--- config.mk ---
export PLATFORM = ihp-sg13g2
export DESIGN_NAME = pwm_pattern_sequencer
export DESIGN_NICKNAME = d
export VERILOG_FILES = /design/src/rtl/pwm_seq_pkg.sv /design/src/rtl/pwm_core.sv /design/src/rtl/pwm_pattern_sequencer.sv
export SDC_FILE = /design/constraint.sdc
export NUM_CORES = 1
export LEC_CHECK = 0
export ABC_AREA = 1
export BUFFER_PORTS_ARGS = -buffer_cell sg13g2_buf_2
export CORE_ASPECT_RATIO = 1.5
export CORE_MARGIN = 20
export CORE_UTILIZATION = 55
export DETAILED_ROUTE_END_ITERATION = 7
export GPL_TIMING_DRIVEN = 1
export PLACE_DENSITY = 0.73
export SLEW_MARGIN = 20
export SYNTH_ARGS = -nofsm -noshare
export SYNTH_HDL_FRONTEND = slang
export SYNTH_SLANG_ARGS = --single-unit
--- constraint.sdc ---
create_clock -name clock -period 4.45 [get_ports clock]
set_clock_uncertainty 0.1 [all_clocks]
set_input_delay 1.335 -clock clock [delete_from_list [all_inputs] [get_ports clock]]
set_output_delay 1.335 -clock clock [all_outputs]
set_load 0.05 [all_outputs]
--- src/rtl/pwm_seq_pkg.sv ---
// Shared types and widths for the PWM pattern sequencer.
// Holds the table entry layout and the high-time computation used at every LOAD.
package pwm_seq_pkg;

    localparam int unsigned CNT_W     = 28;
    localparam int unsigned DUTY_W    = 9;
    localparam int unsigned REP_W     = 8;
    localparam int unsigned STEPS     = 4;
    localparam int unsigned IDX_W     = $clog2(STEPS);
    localparam int unsigned DUTY_FULL = 256;
    localparam int unsigned PROD_W    = CNT_W + DUTY_W;

    typedef enum logic [1:0] {
        IDLE,
        LOAD,
        RUN
    } seq_state_e;

    typedef struct packed {
        logic [CNT_W-1:0]  period;
        logic [DUTY_W-1:0] duty;
        logic [REP_W-1:0]  reps;
    } entry_t;

    // High ticks per period: (period * min(duty, 256)) >> 8, truncated to counter width.
    function automatic logic [CNT_W-1:0] high_ticks(input logic [CNT_W-1:0]  period,
                                                    input logic [DUTY_W-1:0] duty);
        logic [DUTY_W-1:0] duty_c;
        logic [PROD_W-1:0] prod;
        duty_c = (duty > DUTY_W'(DUTY_FULL)) ? DUTY_W'(DUTY_FULL) : duty;
        prod   = PROD_W'(period) * PROD_W'(duty_c);
        return CNT_W'(prod >> 8);
    endfunction

endpackage

--- src/rtl/pwm_core.sv ---
// PWM counter/compare core: holds period, high time and tick count for the current step.
// led and period_end are registered and precomputed for the tick about to run.
module pwm_core
    import pwm_seq_pkg::*;
(
    input  logic             clock,
    input  logic             reset,
    input  logic             load,
    input  logic             enable,
    input  logic [CNT_W-1:0] period,
    input  logic [CNT_W-1:0] high,
    output logic             period_end,
    output logic             led
);

    logic [CNT_W-1:0] period_q, period_d;
    logic [CNT_W-1:0] high_q, high_d;
    logic [CNT_W-1:0] tick_q, tick_d;
    logic             end_q, end_d;
    logic             led_q, led_d;

    // enable means the next cycle is a running tick; otherwise the counter idles at 0
    always_comb begin
        period_d = period_q;
        high_d   = high_q;
        tick_d   = '0;
        if (load) begin
            period_d = period;
            high_d   = high;
        end else if (enable && !end_q) begin
            tick_d = tick_q + CNT_W'(1);
        end
        led_d = enable && (tick_d < high_d);
        end_d = enable && (tick_d == period_d - CNT_W'(1));
    end

    always_ff @(posedge clock or negedge reset) begin
        if (!reset) begin
            period_q <= '0;
            high_q   <= '0;
            tick_q   <= '0;
            end_q    <= 1'b0;
            led_q    <= 1'b0;
        end else begin
            period_q <= period_d;
            high_q   <= high_d;
            tick_q   <= tick_d;
            end_q    <= end_d;
            led_q    <= led_d;
        end
    end

    assign period_end = end_q;
    assign led        = led_q;

endmodule

--- src/rtl/pwm_pattern_sequencer.sv ---
// Steps one PWM channel through a programmable table of period/duty/repeat entries.
// Owns the table, the IDLE/LOAD/RUN FSM, the repeat counter and the step/sequence pulses.
module pwm_pattern_sequencer
    import pwm_seq_pkg::*;
(
    input  logic              clock,
    input  logic              reset,
    input  logic              cfg_we,
    input  logic [IDX_W-1:0]  cfg_addr,
    input  logic [CNT_W-1:0]  cfg_period,
    input  logic [DUTY_W-1:0] cfg_duty,
    input  logic [REP_W-1:0]  cfg_repeat,
    input  logic              start,
    input  logic              stop,
    input  logic              loop,
    output logic              busy,
    output logic [IDX_W-1:0]  step_idx,
    output logic              cycle_done,
    output logic              seq_done,
    output logic              led
);

    seq_state_e              state_q, state_d;
    entry_t [STEPS-1:0]      table_q, table_d;
    logic [IDX_W-1:0]        step_idx_q, step_idx_d;
    logic [REP_W-1:0]        rep_q, rep_d;
    logic [REP_W-1:0]        reps_q, reps_d;
    logic                    seq_done_q, seq_done_d;
    logic                    busy_q, busy_d;

    entry_t                  cur_entry;
    logic [CNT_W-1:0]        cur_high;
    logic                    core_load;
    logic                    core_enable;
    logic                    period_end;

    // Table read happens from the registered copy, so a same-cycle write is not seen by LOAD
    assign cur_entry = table_q[step_idx_q];
    assign cur_high  = high_ticks(cur_entry.period, cur_entry.duty);

    always_comb begin
        state_d    = state_q;
        step_idx_d = step_idx_q;
        rep_d      = rep_q;
        reps_d     = reps_q;
        seq_done_d = 1'b0;
        table_d    = table_q;
        if (cfg_we) begin
            table_d[cfg_addr] = {cfg_period, cfg_duty, cfg_repeat};
        end
        unique case (state_q)
            IDLE: begin
                if (start && !stop) begin
                    state_d    = LOAD;
                    step_idx_d = '0;
                end
            end
            LOAD: begin
                if (stop) begin
                    state_d = IDLE;
                end else if (cur_entry.period == '0) begin
                    state_d    = IDLE;
                    seq_done_d = 1'b1;
                end else begin
                    state_d = RUN;
                    rep_d   = '0;
                    reps_d  = cur_entry.reps;
                end
            end
            RUN: begin
                // stop outranks repeat, step advance and sequence completion
                if (stop) begin
                    state_d = IDLE;
                end else if (period_end) begin
                    if (rep_q < reps_q) begin
                        rep_d = rep_q + REP_W'(1);
                    end else if (step_idx_q == IDX_W'(STEPS - 1)) begin
                        if (loop) begin
                            step_idx_d = '0;
                            state_d    = LOAD;
                        end else begin
                            state_d    = IDLE;
                            seq_done_d = 1'b1;
                        end
                    end else begin
                        step_idx_d = step_idx_q + IDX_W'(1);
                        state_d    = LOAD;
                    end
                end
            end
            default: state_d = IDLE;
        endcase
        busy_d = (state_d != IDLE);
    end

    always_ff @(posedge clock or negedge reset) begin
        if (!reset) begin
            state_q    <= IDLE;
            table_q    <= '0;
            step_idx_q <= '0;
            rep_q      <= '0;
            reps_q     <= '0;
            seq_done_q <= 1'b0;
            busy_q     <= 1'b0;
        end else begin
            state_q    <= state_d;
            table_q    <= table_d;
            step_idx_q <= step_idx_d;
            rep_q      <= rep_d;
            reps_q     <= reps_d;
            seq_done_q <= seq_done_d;
            busy_q     <= busy_d;
        end
    end

    assign core_load   = (state_q == LOAD);
    assign core_enable = (state_d == RUN);

    pwm_core u_core (
        .clock      (clock),
        .reset      (reset),
        .load       (core_load),
        .enable     (core_enable),
        .period     (cur_entry.period),
        .high       (cur_high),
        .period_end (period_end),
        .led        (led)
    );

    assign busy       = busy_q;
    assign step_idx   = step_idx_q;
    assign cycle_done = period_end;
    assign seq_done   = seq_done_q;

endmodule

Yosys cells after proc, flatten, opt, wreduce, memory -nomap -nowiden
Cells that the tools add are included.
{ "word_totals": {"elab_cells": 104, "ff_bits": 288, "out_inout_bits": 6, "inputBits": 53} }
{ "op_classes": {"n_mul": 1, "eq_ne": 13, "mux": 40, "reduce_logical": 15, "order_cmp": 6, "n_addsub": 4, "bitwise_logic": 2} }
{ "ops": {"columns": ["operator", "count"], "rows": [
  ["180-bit bitwise mux", 1],
  ["28-bit 2-to-1 mux", 4],
  ["45-bit binary-select mux with 2-bit select", 1],
  ["45-bit demux with 2-bit select", 1],
  ["45-bit 2-to-1 mux", 2],
  ["8-bit 2-to-1 mux", 5],
  ["28-bit by 9-bit multiplier with 36-bit output", 1],
  ["28-bit by 1-bit adder with 28-bit output (second input constant)", 1],
  ["28-bit == test", 1],
  ["28-bit logical NOT", 1],
  ["28-bit < comparator", 1],
  ["28-bit by 1-bit subtractor with 28-bit output (second input constant)", 1],
  ["2-bit 2-to-1 mux", 13],
  ["8-bit one-hot mux with 2 select lines", 1],
  ["2-bit != test (second input constant)", 6],
  ["6-bit AND reduction", 2],
  ["9-bit greater-than comparator (second input constant)", 1],
  ["9-bit 2-to-1 mux", 1],
  ["8-bit by 1-bit adder with 8-bit output (second input constant)", 1],
  ["8-bit < comparator", 1],
  ["1-bit 2-to-1 mux", 8],
  ["2-bit == test (second input constant)", 3],
  ["2-bit by 3-bit < comparator with 1-bit output (second input constant)", 2],
  ["2-bit one-hot mux with 3 select lines", 1],
  ["other kinds (13)", 21]
]} }

Longest topological paths before layout
Gate-level depths: netlist (run 1).
{ "depth": {"word_depth": 12, "mapped_depth": 62, "depth_no_buf": 59} }

Hierarchy
A second synthesis (run 1) with hierarchy kept.
{ "unflattened": {"hier_cells": 3321, "hier_area_um2": 41808.2} }
{ "by_module_without_submodules": {"columns": ["module", "area_each_um2", "cells_per_inst", "seq_area_each_um2", "n_inst"], "rows": [
  ["pwm_pattern_sequencer", 32547.9, 2637, 9895.7, 1],
  ["pwm_core", 9260.2, 684, 4213.0, 1]
]} }

Worst setup path after synthesis (run 1)
OpenSTA, ideal clock, no wires.
{ "synth_timing": {"path_kind": "reg2reg", "from": "reg step_idx_q[0], in the netlist step_idx[0]", "to": "reg u_core.led_q, in the netlist u_core.led", "setup_ns": 0.123, "setup_slack_ns": 0.204, "n_path_buf": 4, "path_stages_with_launch": 49, "required_ns": 4.227, "arrival_ns": 4.022, "synth_period_minus_slack_ns": 4.246, "cell_sequence": "dfrbpq_1 buf_16 nand2_2 buf_8 buf_8 nor2b_2 nor2_2 nand2_2 nand2_2 inv_4 buf_4 nand2_2 xor2_1 xor2_1 xor2_1 xor2_1 xor2_1 xor2_1 (+13 left out) nand2_2 nand3_1 nand2_2 nand3_1 nand2_2 nand2_2 nand2_2 nand2_2 nand2_1 nand2_1 nand2_2 nand3_1 nand2_1 nand2_2 xnor2_1 nand2_1 nor2_2 a21oi_2"} }
{ "synth_between": {"elab_chain_cells": 12, "word_cells_on_any_way": 21, "cone_classes": "mul: 1; order compare: 2; eq/ne: 2; mux: 13; reduce/logical: 3"} }
{ "synth_lines": {"columns": ["item", "line", "rtl"], "rows": [
  ["from (decl)", "pwm_pattern_sequencer.sv:25", "logic [IDX_W-1:0] step_idx_q, step_idx_d;"],
  ["from (signal assigned)", "pwm_pattern_sequencer.sv:108", "step_idx_q <= step_idx_d;"],
  ["parallel branches: the longest is 11 deep, another holds 28-bit by 9-bit multiplier with 36-bit output", null, null],
  ["1-bit logical AND *", "pwm_core.sv:33", "led_d = enable && (tick_d < high_d);"],
  ["named net u_core.led_d", "pwm_core.sv:20", "logic led_q, led_d;"],
  ["to (signal assigned)", "pwm_core.sv:49", "led_q <= led_d;"],
  ["to (decl)", "pwm_core.sv:20", null]
]} }
Mark *: on every way through the listed nets, which the timed path passes. The select of a mux whose other input is x is not followed.
A chain may end at the register's enable or synchronous reset.

Worst setup path after layout (run 1)
Same ends and word-level chain as after synthesis.

==> flow_metrics.env, run 1 <==
export IMPL_top_usage_layer="Metal2"
export IMPL_n_antenna_cell=0
export IMPL_synthTopCellsByCount="nand2_1 (595), nor2_1 (340), inv_1 (313)"
export IMPL_grt_use_total_pct=11.28
export IMPL_syn_area_per_cell_um2=12.73
export IMPL_crit_family="simple AND/OR/NAND/NOR gates"
export IMPL_synthCells=3215
export IMPL_cp_common_cell="nand2_2"
export IMPL_numPortBuffers=58
export IMPL_startpoint_type="register"
export IMPL_routabilityCongestion=0.5181
export IMPL_vdd_ir_drop_max_mv=10.45
export IMPL_num_nets_final=3805
export IMPL_critPathMaxStageDelay_ns=0.21
export IMPL_cts_hold_buf=0
export IMPL_finalSetupViolCount=2
export IMPL_cts_path_max_buffers=3
export IMPL_max_freq_mhz=214.9
export IMPL_area_growth_pct=14.21
export IMPL_hold_viol=0
export IMPL_clock_sinks=288
export IMPL_fillCellCount=3925
export IMPL_failed_checks="setup timing"
export IMPL_arrival_ns=4.70
export IMPL_die_w_um=262.8
export IMPL_grt_use_metal3_pct=14.97
export IMPL_rows=87
export IMPL_cp_data_required_time_ns=4.50
export IMPL_holdWs_ns=0.1864
export IMPL_syn_nets=3268
export IMPL_grt_pass1_vias=21400
export IMPL_yosysSeqAreaShare_pct=34.46
export IMPL_fin_ws_ns=-0.2034
export IMPL_ios=59
export IMPL_crit_slowest_cell="dfrbpq_2"
export IMPL_switchingPower_mw=6.281
export IMPL_drc=0
export IMPL_cts_buffers=45
export IMPL_grt_max_degree=9
export IMPL_coreArea_mm2=0.07309
export IMPL_status="finished, violations left"
export IMPL_cts_root_buf="buf_16"
export IMPL_dieArea_mm2=0.09832
export IMPL_ys_warn_count=1
export IMPL_die_y_um=374.2
export IMPL_critPathKind="reg -> reg"
export IMPL_hold_class="reg -> reg"
export IMPL_cp_end_kind="register"
export IMPL_grt_metal4_usage_pct=0.9541
export IMPL_drv_fanout=0
export IMPL_cts_clk_slew_worst_paths_ns=0.03
export IMPL_min_period_ns=4.653
export IMPL_slew_viol_final=0
export IMPL_grt_overflow=0
export IMPL_dpl_hpwl_um=67950
export IMPL_yosysMostFrequentCell="nand2_1"
export IMPL_syn_cell_area_mm2=0.04094
export IMPL_power_density_mw_per_mm2=344.8
export IMPL_synthTopCellsByArea="dfrbpq_1 (34%), nand2_1 (11%), xor2_1 (6.8%), o21ai_1 (6.3%), nor2_1 (6.0%)"
export IMPL_switching_share_pct=38.95
export IMPL_antenna_found_initial=0
export IMPL_yosysTopAreaCell="dfrbpq_1"
export IMPL_use_metal2_pct=31.12
export IMPL_combPwrFrac_pct=58.1
export IMPL_cts_htree_levels=3
export IMPL_cts_tree="done"
export IMPL_start_util_pct=56.02
export IMPL_sequentialPowerShare_pct=27.0
export IMPL_post_route_period_util_pct=104.6
export IMPL_p_clk_share_pct=14.9
export IMPL_n_tap_cell=0
export IMPL_vias=22510
export IMPL_drtIter0Drc=1460
export IMPL_power_mw=16.12
export IMPL_slew_headroom_pct=84.44
export IMPL_critical_path_max_fanout=8
export IMPL_path_buf_inv=8
export IMPL_synth_flop_cell="dfrbpq_1"
export IMPL_ys_ff_latch=288
export IMPL_rsz0062_at_grt="yes"
export IMPL_clkLatencyLatePin_ns=0.27
export IMPL_tightest_slew_ns=0.3900
export IMPL_grt_pass1_wl_um=134800
export IMPL_ant_nets=0
export IMPL_synth_cell_type_count=38
export IMPL_routedWlPerCell_um=22.69
export IMPL_maxCapViolations=0
export IMPL_avgViaCountPerCell=5.996
export IMPL_synth_top_area_share_pct=34.46
export IMPL_drive_gt1_share_pct=10.68
export IMPL_p_leak_nw=1905
export IMPL_first_pass_iters=5
export IMPL_internal_power_mw=9.842
export IMPL_wl_um=85170
-- registers in the layout (all words and copies together) (netlist names), 2 cells and up --
register         count
u_core.high_q       28
state_q              2
reps_q               8
u_core.period_q     28
table_q            180
rep_q                8
step_idx             2
u_core.tick_q       28
-- cells in the final DEF (no fill, tap or decap) --
cell type	n
a21o_1	60
a21o_2	1
a21oi_1	149
a21oi_2	10
a221oi_1	2
a22oi_1	70
and2_1	49
and2_2	1
and3_1	1
buf_1	513
buf_16	51
buf_2	87
buf_4	12
buf_8	23
dfrbpq_1	286
dfrbpq_2	2
inv_1	310
inv_16	1
inv_2	23
inv_4	5
inv_8	3
nand2_1	569
nand2_2	118
nand2b_1	88
nand2b_2	8
nand3_1	143
nand3b_1	8
nand4_1	14
nor2_1	324
nor2_2	39
nor2b_1	121
nor2b_2	9
nor3_1	23
nor3_2	8
nor4_1	12
o21ai_1	285
or2_1	15
xnor2_1	120
xor2_1	191
-- worst reg2reg max path, delay by kind of cell, from the launching register on --
family	cells	stage delay (ns)
simple gates	46	3.09
buf+inv	8	0.85
flops	1	0.21
compound gates	2	0.16
xor+xnor	1	0.13
-- kinds of logic (layout without fill, tap and decap cells) --
| group | after synthesis | in the layout | share of synthesized area, % |
|---|---|---|---|
| AOI/OAI and AO/OA | 577 | 577 | 13.70 |
| buffers and inverters | 489 | 1028 | 9.701 |
| xor gates and xnor gates | 311 | 311 | 11.03 |
| and+or+nand+nor | 1550 | 1550 | 31.11 |
| DFF | 288 | 288 | 34.46 |
-- area by class of cell --
type / count / area, µm² / share of cell area (%)
inverter: 342 / 1998 / 4.272
clock buffer: 49 / 2223 / 4.753
timing repair buffer: 637 / 5320 / 11.38
sequential: 288 / 14110 / 30.18
multi-input combinational: 2438 / 23110 / 49.42
-- power groups by stage --
stage                     registers (mW)  clock network (mW)  logic (mW)
after detailed placement            4.37                   0        8.93
after global routing                4.38                2.50        10.4
after global placement              4.36                   0        8.68
after floorplan                     4.33                   0        7.05
after CTS                           4.35                2.41        9.16
final                               4.35                2.41        9.37
-- per-stage QoR --
stage / area, µm² / worst slack, ns / cells / setup TNS, ns / util (%)
4_1_cts: 46430 / 0.000008882 / 3729 / 0 / 63.52
3_3_place_gp: 43430 / -0.1741 / 3613 / -0.1860 / 59.43
5_1_grt: 46760 / -0.6136 / 3754 / -2.746 / 63.98
6_report: 46760 / -0.2034 / 3754 / -0.2213 / 63.98
2_1_floorplan: 40940 / 0.2045 / 3215 / 0 / -
3_5_place_dp: 43430 / -0.2546 / 3613 / -0.3112 / 59.43
-- layer usage --
metal,up-vias,routed length (µm)
Metal4,14,6978
Metal5,-,54
Metal2,10100,46980
Metal3,879,31160
Metal1,11510,-
-- worst paths after layout --
| check | start | to | slack, ns | cells past startpoint |
|---|---|---|---|---|
| max in group asynchronous | reset | table_q[170] | 2.03 | 5 |
| max | step_idx[0] | u_core.led | -0.20 | 57 |
| max reg2reg | step_idx[0] | u_core.led | -0.20 | 57 |
| min | table_q[47] | table_q[47] | 0.19 | 2 |
| min in group asynchronous | reset | u_core.period_q[27] | 1.27 | 1 |
| min reg2reg | table_q[47] | table_q[47] | 0.19 | 2 |
-- repair_timing --
item | CTS | global route
endpoints found under the setup margin | 2 | 11
pin swaps | 58 | 33
gates resized for setup | 50 | 32
setup buffers | 68 | 25
Note: power is estimated with default switching activity, not from simulation.
==> run 2: changes to the inputs <==
Settings changed: CTS_BUF_LIST set to sg13g2_buf_2 sg13g2_buf_4 sg13g2_buf_8.
==> run 2 against run 1 <==
- the flow still finishes with violations (setup timing)
- cell area is 2.5% lower
- clock-buffer cell count is the same
- register-to-register slack improved by 0.08 ns
- critical path depth is 9 lower
- clock power shrank 39%
- largest cell class unchanged
==> flow_metrics.env, run 2 (synthesis gave the netlist of run 1 again) <==
export IMPL_n_tap_cell=0
export IMPL_critPathKind="reg -> reg"
export IMPL_grt_use_metal3_pct=14.82
export IMPL_cp_common_cell="nand2_2"
export IMPL_numPortBuffers=58
export IMPL_whs_path_depth=2
export IMPL_rows=87
export IMPL_routabilityCongestion=0.5181
export IMPL_fin_ws_ns=-0.1281
export IMPL_instances_no_fill=3733
export IMPL_ant_nets=0
export IMPL_dieArea_mm2=0.09832
export IMPL_maxCapViolations=0
export IMPL_utilization_pct=62.39
export IMPL_n_antenna_cell=0
export IMPL_min_period_ns=4.578
export IMPL_startpoint_type="register"
export IMPL_cts_htree_levels=3
export IMPL_finalSetupViolCount=1
export IMPL_drc=0
export IMPL_top_usage_layer="Metal2"
export IMPL_drtIter0Drc=1305
export IMPL_drv_fanout=0
export IMPL_cts_clk_slew_worst_paths_ns=0.03
export IMPL_use_metal2_pct=30.28
export IMPL_arrival_ns=4.65
export IMPL_antenna_found_initial=0
export IMPL_final_area_mm2=0.04560
export IMPL_area_growth_pct=11.38
export IMPL_status="finished, violations left"
export IMPL_holdWs_ns=0.1908
export IMPL_routedWlPerCell_um=22.29
export IMPL_vdd_ir_drop_max_mv=10.43
export IMPL_slew_viol_final=0
export IMPL_cts_tree="done"
export IMPL_grt_pass1_wl_um=132000
export IMPL_max_freq_mhz=218.4
export IMPL_cts_hold_buf=0
export IMPL_hold_class="reg -> reg"
export IMPL_die_y_um=374.2
export IMPL_grt_max_degree=9
export IMPL_cp_startpoint="step_idx[0]"
export IMPL_coreArea_mm2=0.07309
export IMPL_grt_metal4_usage_pct=0.7906
export IMPL_worstReg2RegEnd="u_core.led"
export IMPL_power_density_mw_per_mm2=332.6
export IMPL_clkLatencyLatePin_ns=0.30
export IMPL_grt_overflow=0
export IMPL_cp_end_kind="register"
export IMPL_cts_root_buf="buf_8"
export IMPL_wl_um=83210
export IMPL_dpl_cell_area_mm2=0.04343
export IMPL_largest_register_ffs=180
export IMPL_clock_sinks=288
export IMPL_vias=22220
export IMPL_critical_path_max_fanout=8
export IMPL_avgViaCountPerCell=5.953
export IMPL_crit_path_end="u_core.led"
export IMPL_drive_gt1_share_pct=10.90
export IMPL_slew_headroom_pct=84.47
export IMPL_rr_worst_depth=48
export IMPL_grt_use_total_pct=11.02
export IMPL_regMostFlops="table_q"
export IMPL_rsz0062_at_grt="yes"
export IMPL_start_util_pct=56.02
export IMPL_ios=59
export IMPL_crit_slowest_cell="dfrbpq_2"
export IMPL_hold_viol=0
export IMPL_dp_cells=3613
export IMPL_p_leak_nw=1942
export IMPL_cts_buffers=46
export IMPL_first_pass_iters=4
export IMPL_rrSetupSlack_ns=-0.13
export IMPL_tightest_slew_ns=0.3894
export IMPL_r2r_start="step_idx[0]"
export IMPL_die_w_um=262.8
export IMPL_final_common_cell="nand2_1"
export IMPL_failed_checks="setup timing"
export IMPL_grt_pass1_vias=21250
export IMPL_dpl_hpwl_um=67950
export IMPL_post_route_period_util_pct=102.9
export IMPL_critPathMaxStageDelay_ns=0.20
export IMPL_cts_path_max_buffers=3
export IMPL_cp_data_required_time_ns=4.52
export IMPL_num_nets_final=3783
export IMPL_mostFrequentLayoutCells="nand2_1 (566), buf_1 (486), nor2_1 (324)"
==> run 2: how the worst min path moves through the flow <==
| stage | endpoint | start | slack (ns) |
|---|---|---|---|
| after floorplan | rep_q[6] | rep_q[6] | 0.16 |
| after global placement | rep_q[6] | rep_q[6] | 0.18 |
| after detailed placement | table_q[1] | table_q[1] | 0.18 |
| after CTS | table_q[1] | table_q[1] | 0.19 |
| after global routing | table_q[78] | table_q[78] | 0.20 |
| final | table_q[47] | table_q[47] | 0.19 |
==> run 2: power by group <==
part           switching (mW)  internal [mW]
clock network           0.667          0.817
logic                    5.29           4.05
registers               0.156           4.19
==> run 2: critical path, delay by kind of cell (launching register included) <==
kind | cells | cell delay [ns]
xor gates and xnor gates | 6 | 1.00
DFF | 1 | 0.20
buffers and inverters | 7 | 0.61
and+or+nand+nor | 33 | 2.37
AOI/OAI and AO/OA | 2 | 0.17
==> run 2: cell type report <==
| type | instances | area (µm²) |
|---|---|---|
| Fill cell | 4032 | 27490 |
| Multi-Input combinational cell | 2438 | 23150 |
| Sequential cell | 288 | 14110 |
| Timing Repair Buffer | 614 | 5167 |
| Inverter | 342 | 1994 |
| Clock buffer | 49 | 1156 |
| Clock inverter | 2 | 25.40 |
==> run 2: timing repair <==
action                     CTS  global route
setup endpoints to repair    5             9
gates resized for setup     59            27
pin swaps                   72            21
setup buffers               53            16
hold endpoints to repair     0             0
==> run 2: per-stage QoR <==
step           total power [mW]  setup TNS (ns)  worst slack (ns)
4_1_cts                   15.00        -0.01385          -0.01385
3_3_place_gp              13.04         -0.1860           -0.1741
6_report                  15.16         -0.1281           -0.1281
5_1_grt                   16.31          -2.022           -0.5667
3_5_place_dp              13.30         -0.3112           -0.2546
2_1_floorplan             11.37               0            0.2045
==> run 2: routing by layer <==
metal   wire [µm]  part of all wire, %  vias up
Metal5         21                0.025        -
Metal4       6243                  7.5        2
Metal3      30850                   37      807
Metal2      46100                   55     9942
Metal1          -                    -    11470
==> run 3: changes to the inputs <==
Settings changed: CAP_MARGIN set to 20, REMOVE_ABC_BUFFERS set to 1.
==> run 3 against run 2 <==
- the run still ends with setup timing unresolved
- wire length rose by 4.4%
- final cell count grew 5.2%
- combinational power grew 10%
- hold slack lost 0.0088 ns
- die area did not move
- largest power group unchanged
- sequential share of layout area down 1.1 points
- setup slack worse by 0.13 ns
- global-route usage increased by 0.35 points
- clock power is 3% higher
==> flow_metrics.env, run 3 (synthesis gave the netlist of run 1 again) <==
export IMPL_n_tap_cell=0
export IMPL_drv_fanout=0
export IMPL_slew_headroom_pct=86.06
export IMPL_power_density_mw_per_mm2=341.9
export IMPL_startpoint_type="register"
export IMPL_status="finished, violations left"
export IMPL_die_y_um=374.2
export IMPL_clock_sinks=288
export IMPL_cp_data_required_time_ns=4.53
export IMPL_grt_overflow=0
export IMPL_largest_register_ffs=180
export IMPL_vdd_ir_drop_max_mv=9.170
export IMPL_clkLatencyLatePin_ns=0.30
export IMPL_grt_max_degree=9
export IMPL_cp_end_kind="register"
export IMPL_wl_um=86840
export IMPL_grt_pass1_wl_um=136500
export IMPL_finalSetupViolCount=3
export IMPL_cts_root_buf="buf_8"
export IMPL_max_freq_mhz=212.6
export IMPL_rsz0062_at_grt="yes"
export IMPL_mostFrequentLayoutCells="buf_1 (668), nand2_1 (556), nor2_1 (322)"
export IMPL_failed_checks="setup timing"
export IMPL_post_route_period_util_pct=105.7
export IMPL_tightest_slew_ns=0.3497
export IMPL_critical_path_max_fanout=8
export IMPL_cp_startpoint="step_idx[1]"
export IMPL_cp_common_cell="nand2_2"
export IMPL_dieArea_mm2=0.09832
export IMPL_slew_viol_final=0
export IMPL_dpl_hpwl_um=69510
export IMPL_numPortBuffers=58
export IMPL_num_nets_final=3976
export IMPL_ant_nets=0
export IMPL_maxCapViolations=0
export IMPL_vias=22990
export IMPL_hold_path_startpoint="rep_q[6]"
export IMPL_routedWlPerCell_um=22.11
export IMPL_critPathKind="reg -> reg"
export IMPL_hold_class="reg -> reg"
export IMPL_hold_viol=0
export IMPL_r2r_start="step_idx[1]"
export IMPL_fin_ws_ns=-0.2547
export IMPL_tns_ns=-0.3038
export IMPL_path_buf_inv=13
export IMPL_grt_use_total_pct=11.37
export IMPL_start_util_pct=56.02
export IMPL_area_growth_pct=15.38
export IMPL_crit_slowest_cell="dfrbpq_2"
export IMPL_antenna_found_initial=0
export IMPL_drtIter0Drc=1336
export IMPL_min_period_ns=4.705
export IMPL_critPathMaxStageDelay_ns=0.19
export IMPL_avgViaCountPerCell=5.855
export IMPL_drive_gt1_share_pct=11.33
export IMPL_holdWs_ns=0.1821
export IMPL_drc=0
export IMPL_regMostFlops="table_q"
export IMPL_final_common_cell="buf_1"
export IMPL_arrival_ns=4.78
export IMPL_cts_path_max_buffers=3
export IMPL_grt_pass1_vias=21870
export IMPL_ios=59
export IMPL_utilization_pct=64.63
export IMPL_rows=87
export IMPL_crit_family="simple AND/OR/NAND/NOR gates"
export IMPL_cts_buffers=46
export IMPL_power_mw=16.15
export IMPL_p_leak_nw=1853
export IMPL_die_w_um=262.8
export IMPL_coreArea_mm2=0.07309
export IMPL_n_antenna_cell=0
export IMPL_cts_htree_levels=3
export IMPL_routabilityCongestion=0.5058
export IMPL_cts_hold_buf=0
export IMPL_cts_tree="done"
export IMPL_first_pass_iters=5
export IMPL_cts_clk_slew_worst_paths_ns=0.03
run 3: changes by cell type in the layout (fill, tap and decap cells not counted), sizes merged:
cell	change
inv	-1
buf	+195
run 3: path summary, 6_finish.rpt:
kind,endpoint,slack (ns),cells past startpoint
max,u_core.led,-0.25,50
min,rep_q[6],0.18,2
min in group asynchronous,u_core.tick_q[25],1.27,1
max reg2reg,u_core.led,-0.25,50
max in group asynchronous,table_q[168],1.97,5
min reg2reg,rep_q[6],0.18,2
run 3: where the power goes:
group | switching [mW] | internal (mW) | total [mW]
Clock | 0.670 | 0.844 | 1.52
Combinational | 5.65 | 4.64 | 10.3
Sequential | 0.154 | 4.19 | 4.34
run 3: layer usage:
metal / routed length [µm] / global-route usage, %
Metal2: 47490 / 31.21
Metal3: 32140 / 15.25
Metal4: 7148 / 0.9099
Metal5: 55 / 0
run 3: layout make-up:
type	count	area [µm²]
inverter	342	2001
multi-input combinational	2438	23230
timing repair buffer	807	6684
fill	3959	25850
clock buffer	51	1203
clock inverter	1	7.258
sequential	288	14110
run 3: repair_timing:
item	4_1_cts	5_1_grt
pin swaps	71	84
setup endpoints to repair	5	11
gates resized for setup	59	80
setup buffers	80	43
endpoints found under the hold margin	0	0
run 3: tightest hold or removal path, cell delays in order, from the launching register on:
cell and delay [ns]:
dfrbpq_1 0.17, a21oi_1 0.04, nor2_1 0.03
run 3: stage by stage:
stage | cells | setup slack, ns | cell area, µm²
2_1_floorplan | 3068 | -1.282 | 38960
3_3_place_gp | 3754 | -0.1863 | 44440
3_5_place_dp | 3754 | -0.3568 | 44440
4_1_cts | 3886 | -0.08973 | 46540
5_1_grt | 3927 | -0.5919 | 47240
6_report | 3927 | -0.2547 | 47240
